**src/rtl/dip_led_if.sv**
```systemverilog
// Switch/LED bundle between the board pins and the DIP/LED controller.
// The master side drives the switch levels and the mode; the slave side drives the LEDs and status.
interface dip_led_if #(
   parameter int N_SW = 24
);
   logic [N_SW-1:0] io_dip;
   logic [1:0]      mode;
   logic [N_SW-1:0] io_led;
   logic [N_SW-1:0] sw_db;
   logic            change;

   modport master (
      output io_dip,
      output mode,
      input  io_led,
      input  sw_db,
      input  change
   );

   modport slave (
      input  io_dip,
      input  mode,
      output io_led,
      output sw_db,
      output change
   );
endinterface

```
**src/rtl/dip_led_ctrl.sv**
```systemverilog
// Synchronises and debounces N_SW DIP switches, then drives the LEDs in one of four modes:
// pass-through, toggle-latch, rising-edge count or blink.
module dip_led_ctrl #(
   parameter int N_SW            = 24,
   parameter int DEBOUNCE_CYCLES = 1000000,
   parameter int BLINK_DIV       = 25000000
) (
   input logic       clk,
   input logic       rst_n,
   dip_led_if.slave  bus
);
   localparam int CW = $clog2(DEBOUNCE_CYCLES + 1);
   localparam int PW = $clog2(BLINK_DIV + 1);
   localparam logic [CW-1:0] DB_LAST  = CW'(DEBOUNCE_CYCLES - 1);
   localparam logic [PW-1:0] PRE_LAST = PW'(BLINK_DIV - 1);

   function automatic logic [N_SW-1:0] popcount(input logic [N_SW-1:0] v);
      logic [N_SW-1:0] acc;
      acc = '0;
      for (int i = 0; i < N_SW; i++) begin
         acc = acc + N_SW'(v[i]);
      end
      return acc;
   endfunction

   logic [N_SW-1:0] sync1_q, sync1_d;
   logic [N_SW-1:0] sync2_q, sync2_d;
   logic [N_SW-1:0] sw_db_q, sw_db_d;
   logic [CW-1:0]   db_cnt_q [N_SW];
   logic [CW-1:0]   db_cnt_d [N_SW];
   logic            change_q, change_d;
   logic [N_SW-1:0] tog_q, tog_d;
   logic [N_SW-1:0] cnt_q, cnt_d;
   logic [PW-1:0]   pre_q, pre_d;
   logic            phase_q, phase_d;
   logic [N_SW-1:0] led_q, led_d;
   logic [N_SW-1:0] accept_s;
   logic [N_SW-1:0] rise_s;

   // Next-state logic: debounce, event derivation, toggle/count/blink state and LED mux.
   always_comb begin
      sync1_d  = bus.io_dip;
      sync2_d  = sync1_q;
      accept_s = '0;
      for (int i = 0; i < N_SW; i++) begin
         db_cnt_d[i] = '0;
         if (sync2_q[i] != sw_db_q[i]) begin
            if (db_cnt_q[i] == DB_LAST) begin
               accept_s[i] = 1'b1;
            end else begin
               db_cnt_d[i] = db_cnt_q[i] + CW'(1);
            end
         end else begin
            db_cnt_d[i] = '0;
         end
      end

      // An accept always flips the debounced bit, since sync and sw_db differ there.
      sw_db_d  = sw_db_q ^ accept_s;
      rise_s   = accept_s & sync2_q;
      change_d = |accept_s;
      tog_d    = tog_q ^ rise_s;
      cnt_d    = cnt_q + popcount(rise_s);

      if (pre_q == PRE_LAST) begin
         pre_d   = '0;
         phase_d = ~phase_q;
      end else begin
         pre_d   = pre_q + PW'(1);
         phase_d = phase_q;
      end

      case (bus.mode)
         2'd0:    led_d = sw_db_q;
         2'd1:    led_d = tog_q;
         2'd2:    led_d = cnt_q;
         2'd3:    led_d = sw_db_q & {N_SW{phase_q}};
         default: led_d = '0;
      endcase
   end

   // State registers with synchronous active-low reset.
   always_ff @(posedge clk) begin
      if (!rst_n) begin
         sync1_q  <= '0;
         sync2_q  <= '0;
         sw_db_q  <= '0;
         change_q <= 1'b0;
         tog_q    <= '0;
         cnt_q    <= '0;
         pre_q    <= '0;
         phase_q  <= 1'b1;
         led_q    <= '0;
         for (int i = 0; i < N_SW; i++) begin
            db_cnt_q[i] <= '0;
         end
      end else begin
         sync1_q  <= sync1_d;
         sync2_q  <= sync2_d;
         sw_db_q  <= sw_db_d;
         change_q <= change_d;
         tog_q    <= tog_d;
         cnt_q    <= cnt_d;
         pre_q    <= pre_d;
         phase_q  <= phase_d;
         led_q    <= led_d;
         for (int i = 0; i < N_SW; i++) begin
            db_cnt_q[i] <= db_cnt_d[i];
         end
      end
   end

   assign bus.io_led = led_q;
   assign bus.sw_db  = sw_db_q;
   assign bus.change = change_q;

endmodule

```
**src/flat_wrapper.sv**
```systemverilog
// flat-port wrapper written by rule: the top's interface ports become plain ports
module dip_led_ctrl_flat 
#(
   parameter int N_SW            = 24,
   parameter int DEBOUNCE_CYCLES = 1000000,
   parameter int BLINK_DIV       = 25000000
)
  (clk, rst_n, bus_io_dip, bus_mode, bus_io_led, bus_sw_db, bus_change);
  dip_led_if #(.N_SW(N_SW)) bus_i ();
  input logic clk;
  input logic rst_n;
  input wire logic [$bits(bus_i.io_dip)-1:0] bus_io_dip;
  input wire logic [$bits(bus_i.mode)-1:0] bus_mode;
  output wire logic [$bits(bus_i.io_led)-1:0] bus_io_led;
  output wire logic [$bits(bus_i.sw_db)-1:0] bus_sw_db;
  output wire logic [$bits(bus_i.change)-1:0] bus_change;
  assign bus_i.io_dip = bus_io_dip;
  assign bus_i.mode = bus_mode;
  assign bus_io_led = bus_i.io_led;
  assign bus_sw_db = bus_i.sw_db;
  assign bus_change = bus_i.change;
  dip_led_ctrl #(.N_SW(N_SW), .DEBOUNCE_CYCLES(DEBOUNCE_CYCLES), .BLINK_DIV(BLINK_DIV)) u_core (.clk(clk), .rst_n(rst_n), .bus(bus_i));
endmodule
```
**config.mk**
```make
export PLATFORM = ihp-sg13g2
export DESIGN_NAME = dip_led_ctrl_flat
export DESIGN_NICKNAME = d
export VERILOG_FILES = /design/src/rtl/dip_led_if.sv /design/src/rtl/dip_led_ctrl.sv /design/src/flat_wrapper.sv
export SDC_FILE = /design/constraint.sdc
export NUM_CORES = 1
export LEC_CHECK = 0
export ABC_AREA = 1
export BUFFER_PORTS_ARGS = -buffer_cell sg13g2_buf_2
export CAP_MARGIN = 20
export CORE_MARGIN = 18
export CORE_UTILIZATION = 30
export DETAILED_ROUTE_END_ITERATION = 10
export PLACE_DENSITY = 0.48
export SETUP_SLACK_MARGIN = 0.1
export SYNTH_ARGS = -nofsm -noshare
export SYNTH_HDL_FRONTEND = slang
export SYNTH_SLANG_ARGS = --single-unit
```
**constraint.sdc**
```tcl
create_clock -name clk -period 4.15 [get_ports clk]
set_clock_uncertainty 0.15 [all_clocks]
set_input_delay 0.2075 -clock clk [delete_from_list [all_inputs] [get_ports clk]]
set_output_delay 0.2075 -clock clk [all_outputs]
set_load 0.005 [all_outputs]
```
==> impl_metrics.ini, run 1 <==
[floorplanning]
initial_utilization_pct = 30.1
die_width_um = 476
die_area_mm2 = 0.226
n_tap_cell = 0
die_h_um = 476
row_count = 116
ios = 77
core_mm2 = 0.193

[placed_design]
routabilityCongestion = 0.463
dpl.hpwl_um = 76900
io_buffers = 76
dpl_cell_area_mm2 = 0.0631
place_ws_ps = 233

[power]
p_leak_uw = 7.94
total_power_uw = 14700
powerDensity_mw_per_mm2 = 212
vdd_drop_max_mv = 8.31

[finish]
insertedDiodeCount = 0
design_area_mm2 = 0.0692
layout-drive-gt1-share_pct = 6.82
finalCoreUtilization_pct = 35.9
fin_nets = 4825
final_common_cell = nor2_1
syn2layout_area_growth_pct = 19.3
final_cell_mix = nor2_1, dfrbpq_1, tiehi, inv_1, nor3_1

[sta]
period_minus_slack_ps = 3710
hold_violations = 0
drv_fanout = 1
fin_setup_tns_ps = 0
drv_slew = 0
period_share_pct = 89.4
tightestPinTransition_ps = 702
rsz0062_at_grt = false
fmax_mhz = 270
final-setup-viol-count = 0
slew_headroom_pct = 72.0
worst_slack_ps = 441

[global_route]
grt_max_degree = 17
use_metal3_pct = 9.65
overflow = 0
grt_pass1_wl_um = 156000
grt_pass1_vias = 25100
track_usage_pct = 5.67
antenna_found_initial = 0
busiest_layer = Metal2
use_metal4_pct = 0.0566
grt_use_metal2_pct = 13.3

[setup_path]
cp_max_fo = 5
start_kind = register
timing.rr.start = u_core.db_cnt_q[1][0]$_SDFF_PP0_
critical-path-slowest-cell = dfrbpq_1
critPathLaunch = u_core.db_cnt_q[1][0]$_SDFF_PP0_
crit_type = register to register
cp_slowest_stage_delay_ps = 190
worst_setup_path_end_kind = register
cp.required_ps = 4230
cp_common_cell = nand2_2
arrival_ps = 3790

[logic_synthesis]
seq_area_frac_synth_pct = 55.0
synth_cells = 3914
yosysUniqueCellTypes = 36
synth_comb_area_leader = simple AND/OR/NAND/NOR gates
synth_compound_area_share_pct = 3.66
yosysWarnings = 1
ys_seq_elements = 651
synth_xor_area_share_pct = 1.53
yosys.area_share.simple_pct = 32.1
syn-mean-instance-area_um2 = 14.8
synthMuxAreaShare_pct = 0
syn_area_mm2 = 0.0580
synth_flop_cell = dfrbpq_1

[worst_hold_path]
hold_start = u_core.sync1_q[4]$_SDFF_PN0_
min_path_type = register to register

[drt]
ant_nets = 0
routedWlPerCell_um = 20.6
num_vias = 24700
drc = 0
drt-initial-drc-count = 875
routed_wl_um = 98900
vias_per_cell = 5.13
first_pass_iters = 4

[outcome]
outcome = complete, but fails checks
violations = max-fanout violations

[cts]
cts-root-buf = buf_16
tritoncts = done
clock-sinks = 651
htree_levels = 4
cts_buffers = 99
clock_path_buffers = 3
path_clk_slew_ps = 30
clk-insertion-delay-late_ps = 360

[run]
max_cap_violations = 0
## layer usage
| layer | up-vias | wire, um |
|---|---|---|
| Metal4 | 0 | 1020 |
| Metal3 | 142 | 44800 |
| Metal1 | 14100 | - |
| Metal2 | 10500 | 53100 |
| Metal5 | - | 0 |
## worst max-delay path, delay by kind of cell, from the launching register on
| family | cells | cell delay (ps) |
|---|---|---|
| xor+xnor | 3 | 460 |
| flops | 1 | 190 |
| compound gates | 4 | 550 |
| simple gates | 23 | 1860 |
| buf+inv | 5 | 390 |
## where the power goes
group / switching, uW / internal (uW)
logic: 145 / 43.2
clock network: 1970 / 3980
registers: 11.7 / 8530
total: 2130 / 12600
## per-stage QoR
step | hold slack, ps | std cells
floorplan | 91.2 | 4564
global placement | 93.0 | 4614
detailed placement | 93.6 | 4614
CTS | 103 | 4753
global route | 115 | 4810
finish | 102 | 4810
## cells in the mapped netlist, types with 4 or more instances
cell,number,area [um2]
a22oi_1,30,325
nor4_1,57,621
and3_1,4,50.8
nand2_2,42,457
buf_8,5,118
a21oi_2,4,58.1
buf_1,106,769
xor2_1,11,160
nand3_1,86,780
nor2b_2,20,254
dfrbpq_1,651,31900
buf_2,7,63.5
nor2b_1,78,708
nand4_1,74,806
o21ai_1,61,553
nor3_2,6,98.0
inv_2,12,87.1
nor4_2,5,109
nand2_1,505,3670
nor2_1,744,5400
a21oi_1,125,1130
nor2_2,14,152
xnor2_1,50,726
buf_4,4,58.1
and2_1,9,81.6
nand2b_1,44,399
nor3_1,518,4700
nand3b_1,18,229
inv_1,610,3320
nand2b_2,5,72.6
## path summary, 6_finish.rpt
path	endpoint	slack, ps	cells after the start
setup / recovery	u_core.cnt_q[23]$_SDFF_PN0_	440	35
hold / removal	u_core.sync2_q[4]$_SDFF_PN0_	100	2
setup reg to reg	u_core.cnt_q[23]$_SDFF_PN0_	440	35
hold reg to reg	u_core.sync2_q[4]$_SDFF_PN0_	100	2
## layout make-up
type	instances	area [um2]
repair buffers	255	2300
tie cells	651	4720
fillers	12500	123000
clock buffers	114	5170
inverters	622	3410
flip-flops and latches	651	31900
multi-input cells	2517	21700
## what timing repair did
item | CTS | global route
hold endpoints to repair | 26 | 0
resized for setup | 0 | 17
setup buffers | 0 | 57
hold buffers | 25 | 0
setup endpoints to repair | 0 | 17
## registers in the layout, summed over array words and instances, names as in the netlist
| signal | cells |
|---|---|
| u_core.sync1_q | 24 |
| u_core.bus.change | 1 |
| u_core.bus.io_led | 24 |
| u_core.sync2_q | 24 |
| u_core.cnt_q | 24 |
| u_core.db_cnt_q | 480 |
| u_core.phase_q | 1 |
| u_core.pre_q | 25 |
| u_core.tog_q | 24 |
| u_core.bus.sw_db | 24 |
## cell families (layout without fill, tap and decap cells)
group	count (synthesis)	after routing
other	1	651
XOR/XNOR	61	61
AND/OR/NAND/NOR	2232	2232
buffers and inverters	745	991
flip-flops	651	651
AO/OA/AOI/OAI	224	224
(Power assumes the default switching activity.)
==> run 2, diff against run 1 <==
Settings changed: CORE_UTILIZATION 30 to 45, PLACE_DENSITY 0.48 to 0.66.
==> run 2 against run 1 <==
Effect of this change:
- the flow still finishes with violations (max-fanout violations)
- non-clock buffer count decreased by 12
- critical endpoint unchanged
- global-route usage is 2.1 points higher
- critical path type unchanged
- sequential share of layout area is 0.068 points higher
- via count is 0.49% higher
- worst setup slack got worse by 71 ps
- sequential power is essentially flat
==> impl_metrics.ini, run 2 (synthesis gave the netlist of run 1 again) <==
[worst_hold_path]
hold_end = u_core.sync2_q[0]$_SDFF_PN0_
min_path_type = register to register
hold_start = u_core.sync1_q[0]$_SDFF_PN0_
whs_path_depth = 2

[finish]
syn2layout_area_growth_pct = 19.1
final_cell_mix = nor2_1, dfrbpq_1, tiehi, inv_1, nor3_1
n_fill_cell = 7113
insertedDiodeCount = 0
fin_nets = 4813
multiInputGateArea_mm2 = 0.0217
final_common_cell = nor2_1
reg_top3 = u_core.db_cnt_q x480, u_core.pre_q x25
layout-drive-gt1-share_pct = 6.69
top_register = u_core.db_cnt_q
final-seq-area_mm2 = 0.0319
finalNonFillerCells = 4798
largest_reg_flops = 480

[floorplanning]
n_tap_cell = 0
initial_utilization_pct = 45.5
row_count = 94
die_area_mm2 = 0.156
core_mm2 = 0.127
die_h_um = 395
die_width_um = 395
ios = 77

[run]
max_cap_violations = 0

[sta]
hold_violations = 0
period_minus_slack_ps = 3780
rsz0062_at_grt = false
period_share_pct = 91.1
drv_fanout = 1
fmax_mhz = 265
tightestPinTransition_ps = 678
hold_ws_ps = 102
final-setup-viol-count = 0
fin_setup_tns_ps = 0
drv_slew = 0
slew_headroom_pct = 73.0

[setup_path]
timing.rr.start = u_core.db_cnt_q[1][0]$_SDFF_PP0_
arrival_ps = 3850
cp.required_ps = 4220
cp_slowest_stage_delay_ps = 200
cp_common_cell = nand2_2
critPathLaunch = u_core.db_cnt_q[1][0]$_SDFF_PP0_
r2r_cells = 39
cp_max_fo = 5
critical-path-slowest-cell = xnor2_1
r2r_end = u_core.cnt_q[23]$_SDFF_PN0_
reg2reg_slack_ps = 370
crit_type = register to register
worst_setup_path_end_kind = register
start_kind = register

[drt]
first_pass_iters = 4
vias_per_cell = 5.17
drt-initial-drc-count = 1065
routed_wl_um = 92800
highest_layer = Metal5
routedWlPerCell_um = 19.3
wl_metal2_um = 49500
wl_metal4_um = 1650
ant_nets = 0
dr_wl_metal3_um = 41600
drc = 0
num_vias = 24800

[power]
p_leak_uw = 3.94
vdd_drop_max_mv = 6.55
powerDensity_mw_per_mm2 = 212

[cts]
htree_levels = 4
clock-sinks = 651
clock_path_buffers = 3
clk-insertion-delay-late_ps = 340
cts-root-buf = buf_16
cts_buffers = 99
path_clk_slew_ps = 30
tritoncts = done

[outcome]
violations = max-fanout violations
outcome = complete, but fails checks

[global_route]
antenna_found_initial = 1
grt_max_degree = 17
overflow = 0
track_usage_pct = 7.78
grt_pass1_vias = 24800
grt_pass1_wl_um = 149000

[placed_design]
io_buffers = 76
dpl.hpwl_um = 72300
routabilityCongestion = 0.473
dp.cells = 4608
-- run 2: cell count changes in the layout (fill, tap and decap cells not counted), sizes merged --
| cell | change |
|---|---|
| buf | -15 |
| dlygate4sd3 | +3 |
-- run 2: how the worst max path moves through the flow --
stage	to	slack, ps	depth (start not counted)
CTS	u_core.cnt_q[21]$_SDFF_PN0_	290	31
finish	u_core.cnt_q[23]$_SDFF_PN0_	370	39
global placement	u_core.cnt_q[20]$_SDFF_PN0_	430	32
floorplan	u_core.cnt_q[23]$_SDFF_PN0_	900	33
detailed placement	u_core.cnt_q[23]$_SDFF_PN0_	350	32
global route	u_core.cnt_q[23]$_SDFF_PN0_	60	33
-- run 2: critical path, delay by kind of cell (launching register included) --
kind / cells / cell delay, ps
xor gates and xnor gates: 3 / 500
AOI/OAI and AO/OA: 2 / 230
and+or+nand+nor: 27 / 2080
buffers and inverters: 7 / 520
DFF: 1 / 190
-- run 2: area by class of cell --
| cell class | instances | share of cell area [%] |
|---|---|---|
| inverter | 622 | 4.93 |
| clock buffer | 114 | 7.49 |
| tie | 651 | 6.84 |
| multi-input combinational | 2517 | 31.4 |
| timing repair buffer | 243 | 3.18 |
| sequential | 651 | 46.2 |
-- run 2: repair_timing --
item | CTS | global route
endpoints found under the setup margin | 0 | 13
endpoints found under the hold margin | 26 | 0
hold buffers | 28 | 0
setup buffers | 0 | 48
gates resized for setup | 0 | 16
-- run 2: stage by stage --
stage	setup slack [ps]	cell area, um2	total power (uW)	util [%]
after detailed placement	349	63000	8780	49.5
final	370	69100	14600	54.2
after floorplan	902	62700	8730	-
after global placement	434	63000	8780	49.5
after global routing	62.6	69100	15000	54.2
after CTS	289	68600	14700	53.9
-- run 2: routing by layer --
metal   global-route usage (%)  vias up
Metal5                       0        -
Metal4                  0.0780        2
Metal3                    13.1      263
Metal2                    18.4    10500
Metal1                       -    14100
-- run 2: report_power, final --
group          internal (uW)  switching [uW]
registers               8530            12.5
clock network           3980            1910
logic                   44.5             143
total                  12600            2060
==> run 3, diff against run 2 <==
Settings changed: PLACE_DENSITY 0.66 to unset, PLACE_DENSITY_LB_ADDON set to 0.25.
==> run 3 against run 2 <==
Effect of this change:
- the flow still finishes with violations (max-fanout violations)
- critical path depth is 5 lower
- design area is 0.18% lower
- via count about the same
- die area is the same
- worst setup slack improved by 110 ps
- count of clock-buffer cells in the layout did not move
- maximum frequency grew 2.9%
- critical path type unchanged
- largest cell class unchanged
==> impl_metrics.ini, run 3 (synthesis gave the netlist of run 1 again) <==
[outcome]
outcome = complete, but fails checks
violations = max-fanout violations

[cts]
htree_levels = 4
cts_buffers = 99
path_clk_slew_ps = 20
clk-insertion-delay-late_ps = 350
clock_path_buffers = 3
tritoncts = done
clock-sinks = 651
cts-root-buf = buf_16

[finish]
syn2layout_area_growth_pct = 18.9
largest_reg_flops = 480
final_common_cell = nor2_1
top_register = u_core.db_cnt_q
insertedDiodeCount = 0
fin_nets = 4796
reg_top3 = u_core.db_cnt_q x480, u_core.pre_q x25
final_cell_mix = nor2_1, dfrbpq_1, tiehi, inv_1, nor3_1
layout-drive-gt1-share_pct = 6.69

[setup_path]
cp_common_cell = nand2_2
arrival_ps = 3750
cp_max_fo = 5
cp_top_family = simple AND/OR/NAND/NOR gates
path_buf_inv = 2
worst_setup_path_end_kind = register
start_kind = register
cp_slowest_stage_delay_ps = 200
critical-path-slowest-cell = dfrbpq_1
crit_type = register to register
cp.required_ps = 4220

[power]
p_sw_uw = 2050
p_leak_uw = 3.95
comb_power_share_pct = 1.3
clkPwrFrac_pct = 40.2
p_sw_share_pct = 14.0
powerDensity_mw_per_mm2 = 212
vdd_drop_max_mv = 3.91
seqPwrFrac_pct = 58.5
internal_power_uw = 12600

[sta]
hold_violations = 0
slew_headroom_pct = 74.3
tightestPinTransition_ps = 644
final-setup-viol-count = 0
drv_slew = 0
period_share_pct = 88.5
period_minus_slack_ps = 3670
fmax_mhz = 272
hold_ws_ps = 101
fin_setup_tns_ps = 0
rsz0062_at_grt = false
drv_fanout = 1

[drt]
drc = 0
drt-initial-drc-count = 1022
ant_nets = 0
num_vias = 24800
routedWlPerCell_um = 19.4
vias_per_cell = 5.19
first_pass_iters = 4
routed_wl_um = 92700

[floorplanning]
die_width_um = 395
row_count = 94
initial_utilization_pct = 45.5
core_mm2 = 0.127
ios = 77
die_area_mm2 = 0.156
n_tap_cell = 0
die_h_um = 395

[placed_design]
dpl.hpwl_um = 72300
io_buffers = 76
routabilityCongestion = 0.482

[run]
max_cap_violations = 0

[global_route]
track_usage_pct = 7.77
grt_pass1_vias = 24600
grt_pass1_wl_um = 148000
antenna_found_initial = 2
overflow = 0
grt_max_degree = 17

[worst_hold_path]
min_path_type = register to register
==> run 3: what timing repair did <==
| item | 4_1_cts | 5_1_grt |
|---|---|---|
| hold buffers | 26 | 0 |
| setup buffers | 0 | 34 |
| resized for setup | 0 | 15 |
| hold endpoints to repair | 24 | 0 |
| endpoints found under the setup margin | 0 | 15 |
==> run 3: area by class of cell <==
class	instances	area (um2)
Fill cell	7099	58400
Clock buffer	114	5170
Inverter	622	3410
Multi-Input combinational cell	2517	21700
Timing Repair Buffer	226	2070
Tie cell	651	4720
Sequential cell	651	31900
==> run 3: layer usage <==
| layer | wire (um) | global-route usage (%) | vias to the layer above |
|---|---|---|---|
| Metal5 | 0 | 0 | - |
| Metal4 | 1790 | 0.0457 | 0 |
| Metal3 | 41200 | 13.0 | 255 |
| Metal2 | 49700 | 18.5 | 10600 |
| Metal1 | - | - | 14000 |
==> run 3: power by group through the flow <==
| stage | clock network (uW) | logic [uW] | registers [uW] |
|---|---|---|---|
| floorplan | 0 | 123 | 8610 |
| global placement | 0 | 163 | 8610 |
| detailed placement | 0 | 163 | 8610 |
| CTS | 5970 | 179 | 8540 |
| global route | 6200 | 216 | 8540 |
| finish | 5880 | 187 | 8550 |
==> run 3: through the flow <==
step,instances,area (um2),util [%],setup WS (ps),power [uW]
detailed placement,4607,63000,49.5,275,8780
global placement,4607,63000,49.5,362,8780
finish,4781,69000,54.1,477,14600
global route,4781,69000,54.1,66.9,15000
floorplan,4564,62700,-,902,8730
CTS,4747,68600,53.8,254,14700
==> run 3: path summary, 6_finish.rpt <==
path | slack (ps) | to | cells past startpoint | from
worst min register to register | 100 | u_core.sync2_q[0]$_SDFF_PN0_ | 2 | u_core.sync1_q[0]$_SDFF_PN0_
worst min-delay path | 100 | u_core.sync2_q[0]$_SDFF_PN0_ | 2 | u_core.sync1_q[0]$_SDFF_PN0_
worst max-delay path | 480 | u_core.cnt_q[23]$_SDFF_PN0_ | 34 | u_core.db_cnt_q[4][40]$_SDFF_PP0_
worst max register to register | 480 | u_core.cnt_q[23]$_SDFF_PN0_ | 34 | u_core.db_cnt_q[4][40]$_SDFF_PP0_
==> run 3: worst min-delay path, cell delays in order (launching register included) <==
cell	delay [ps]
dfrbpq_1	160
nand2_1	30
inv_1	20
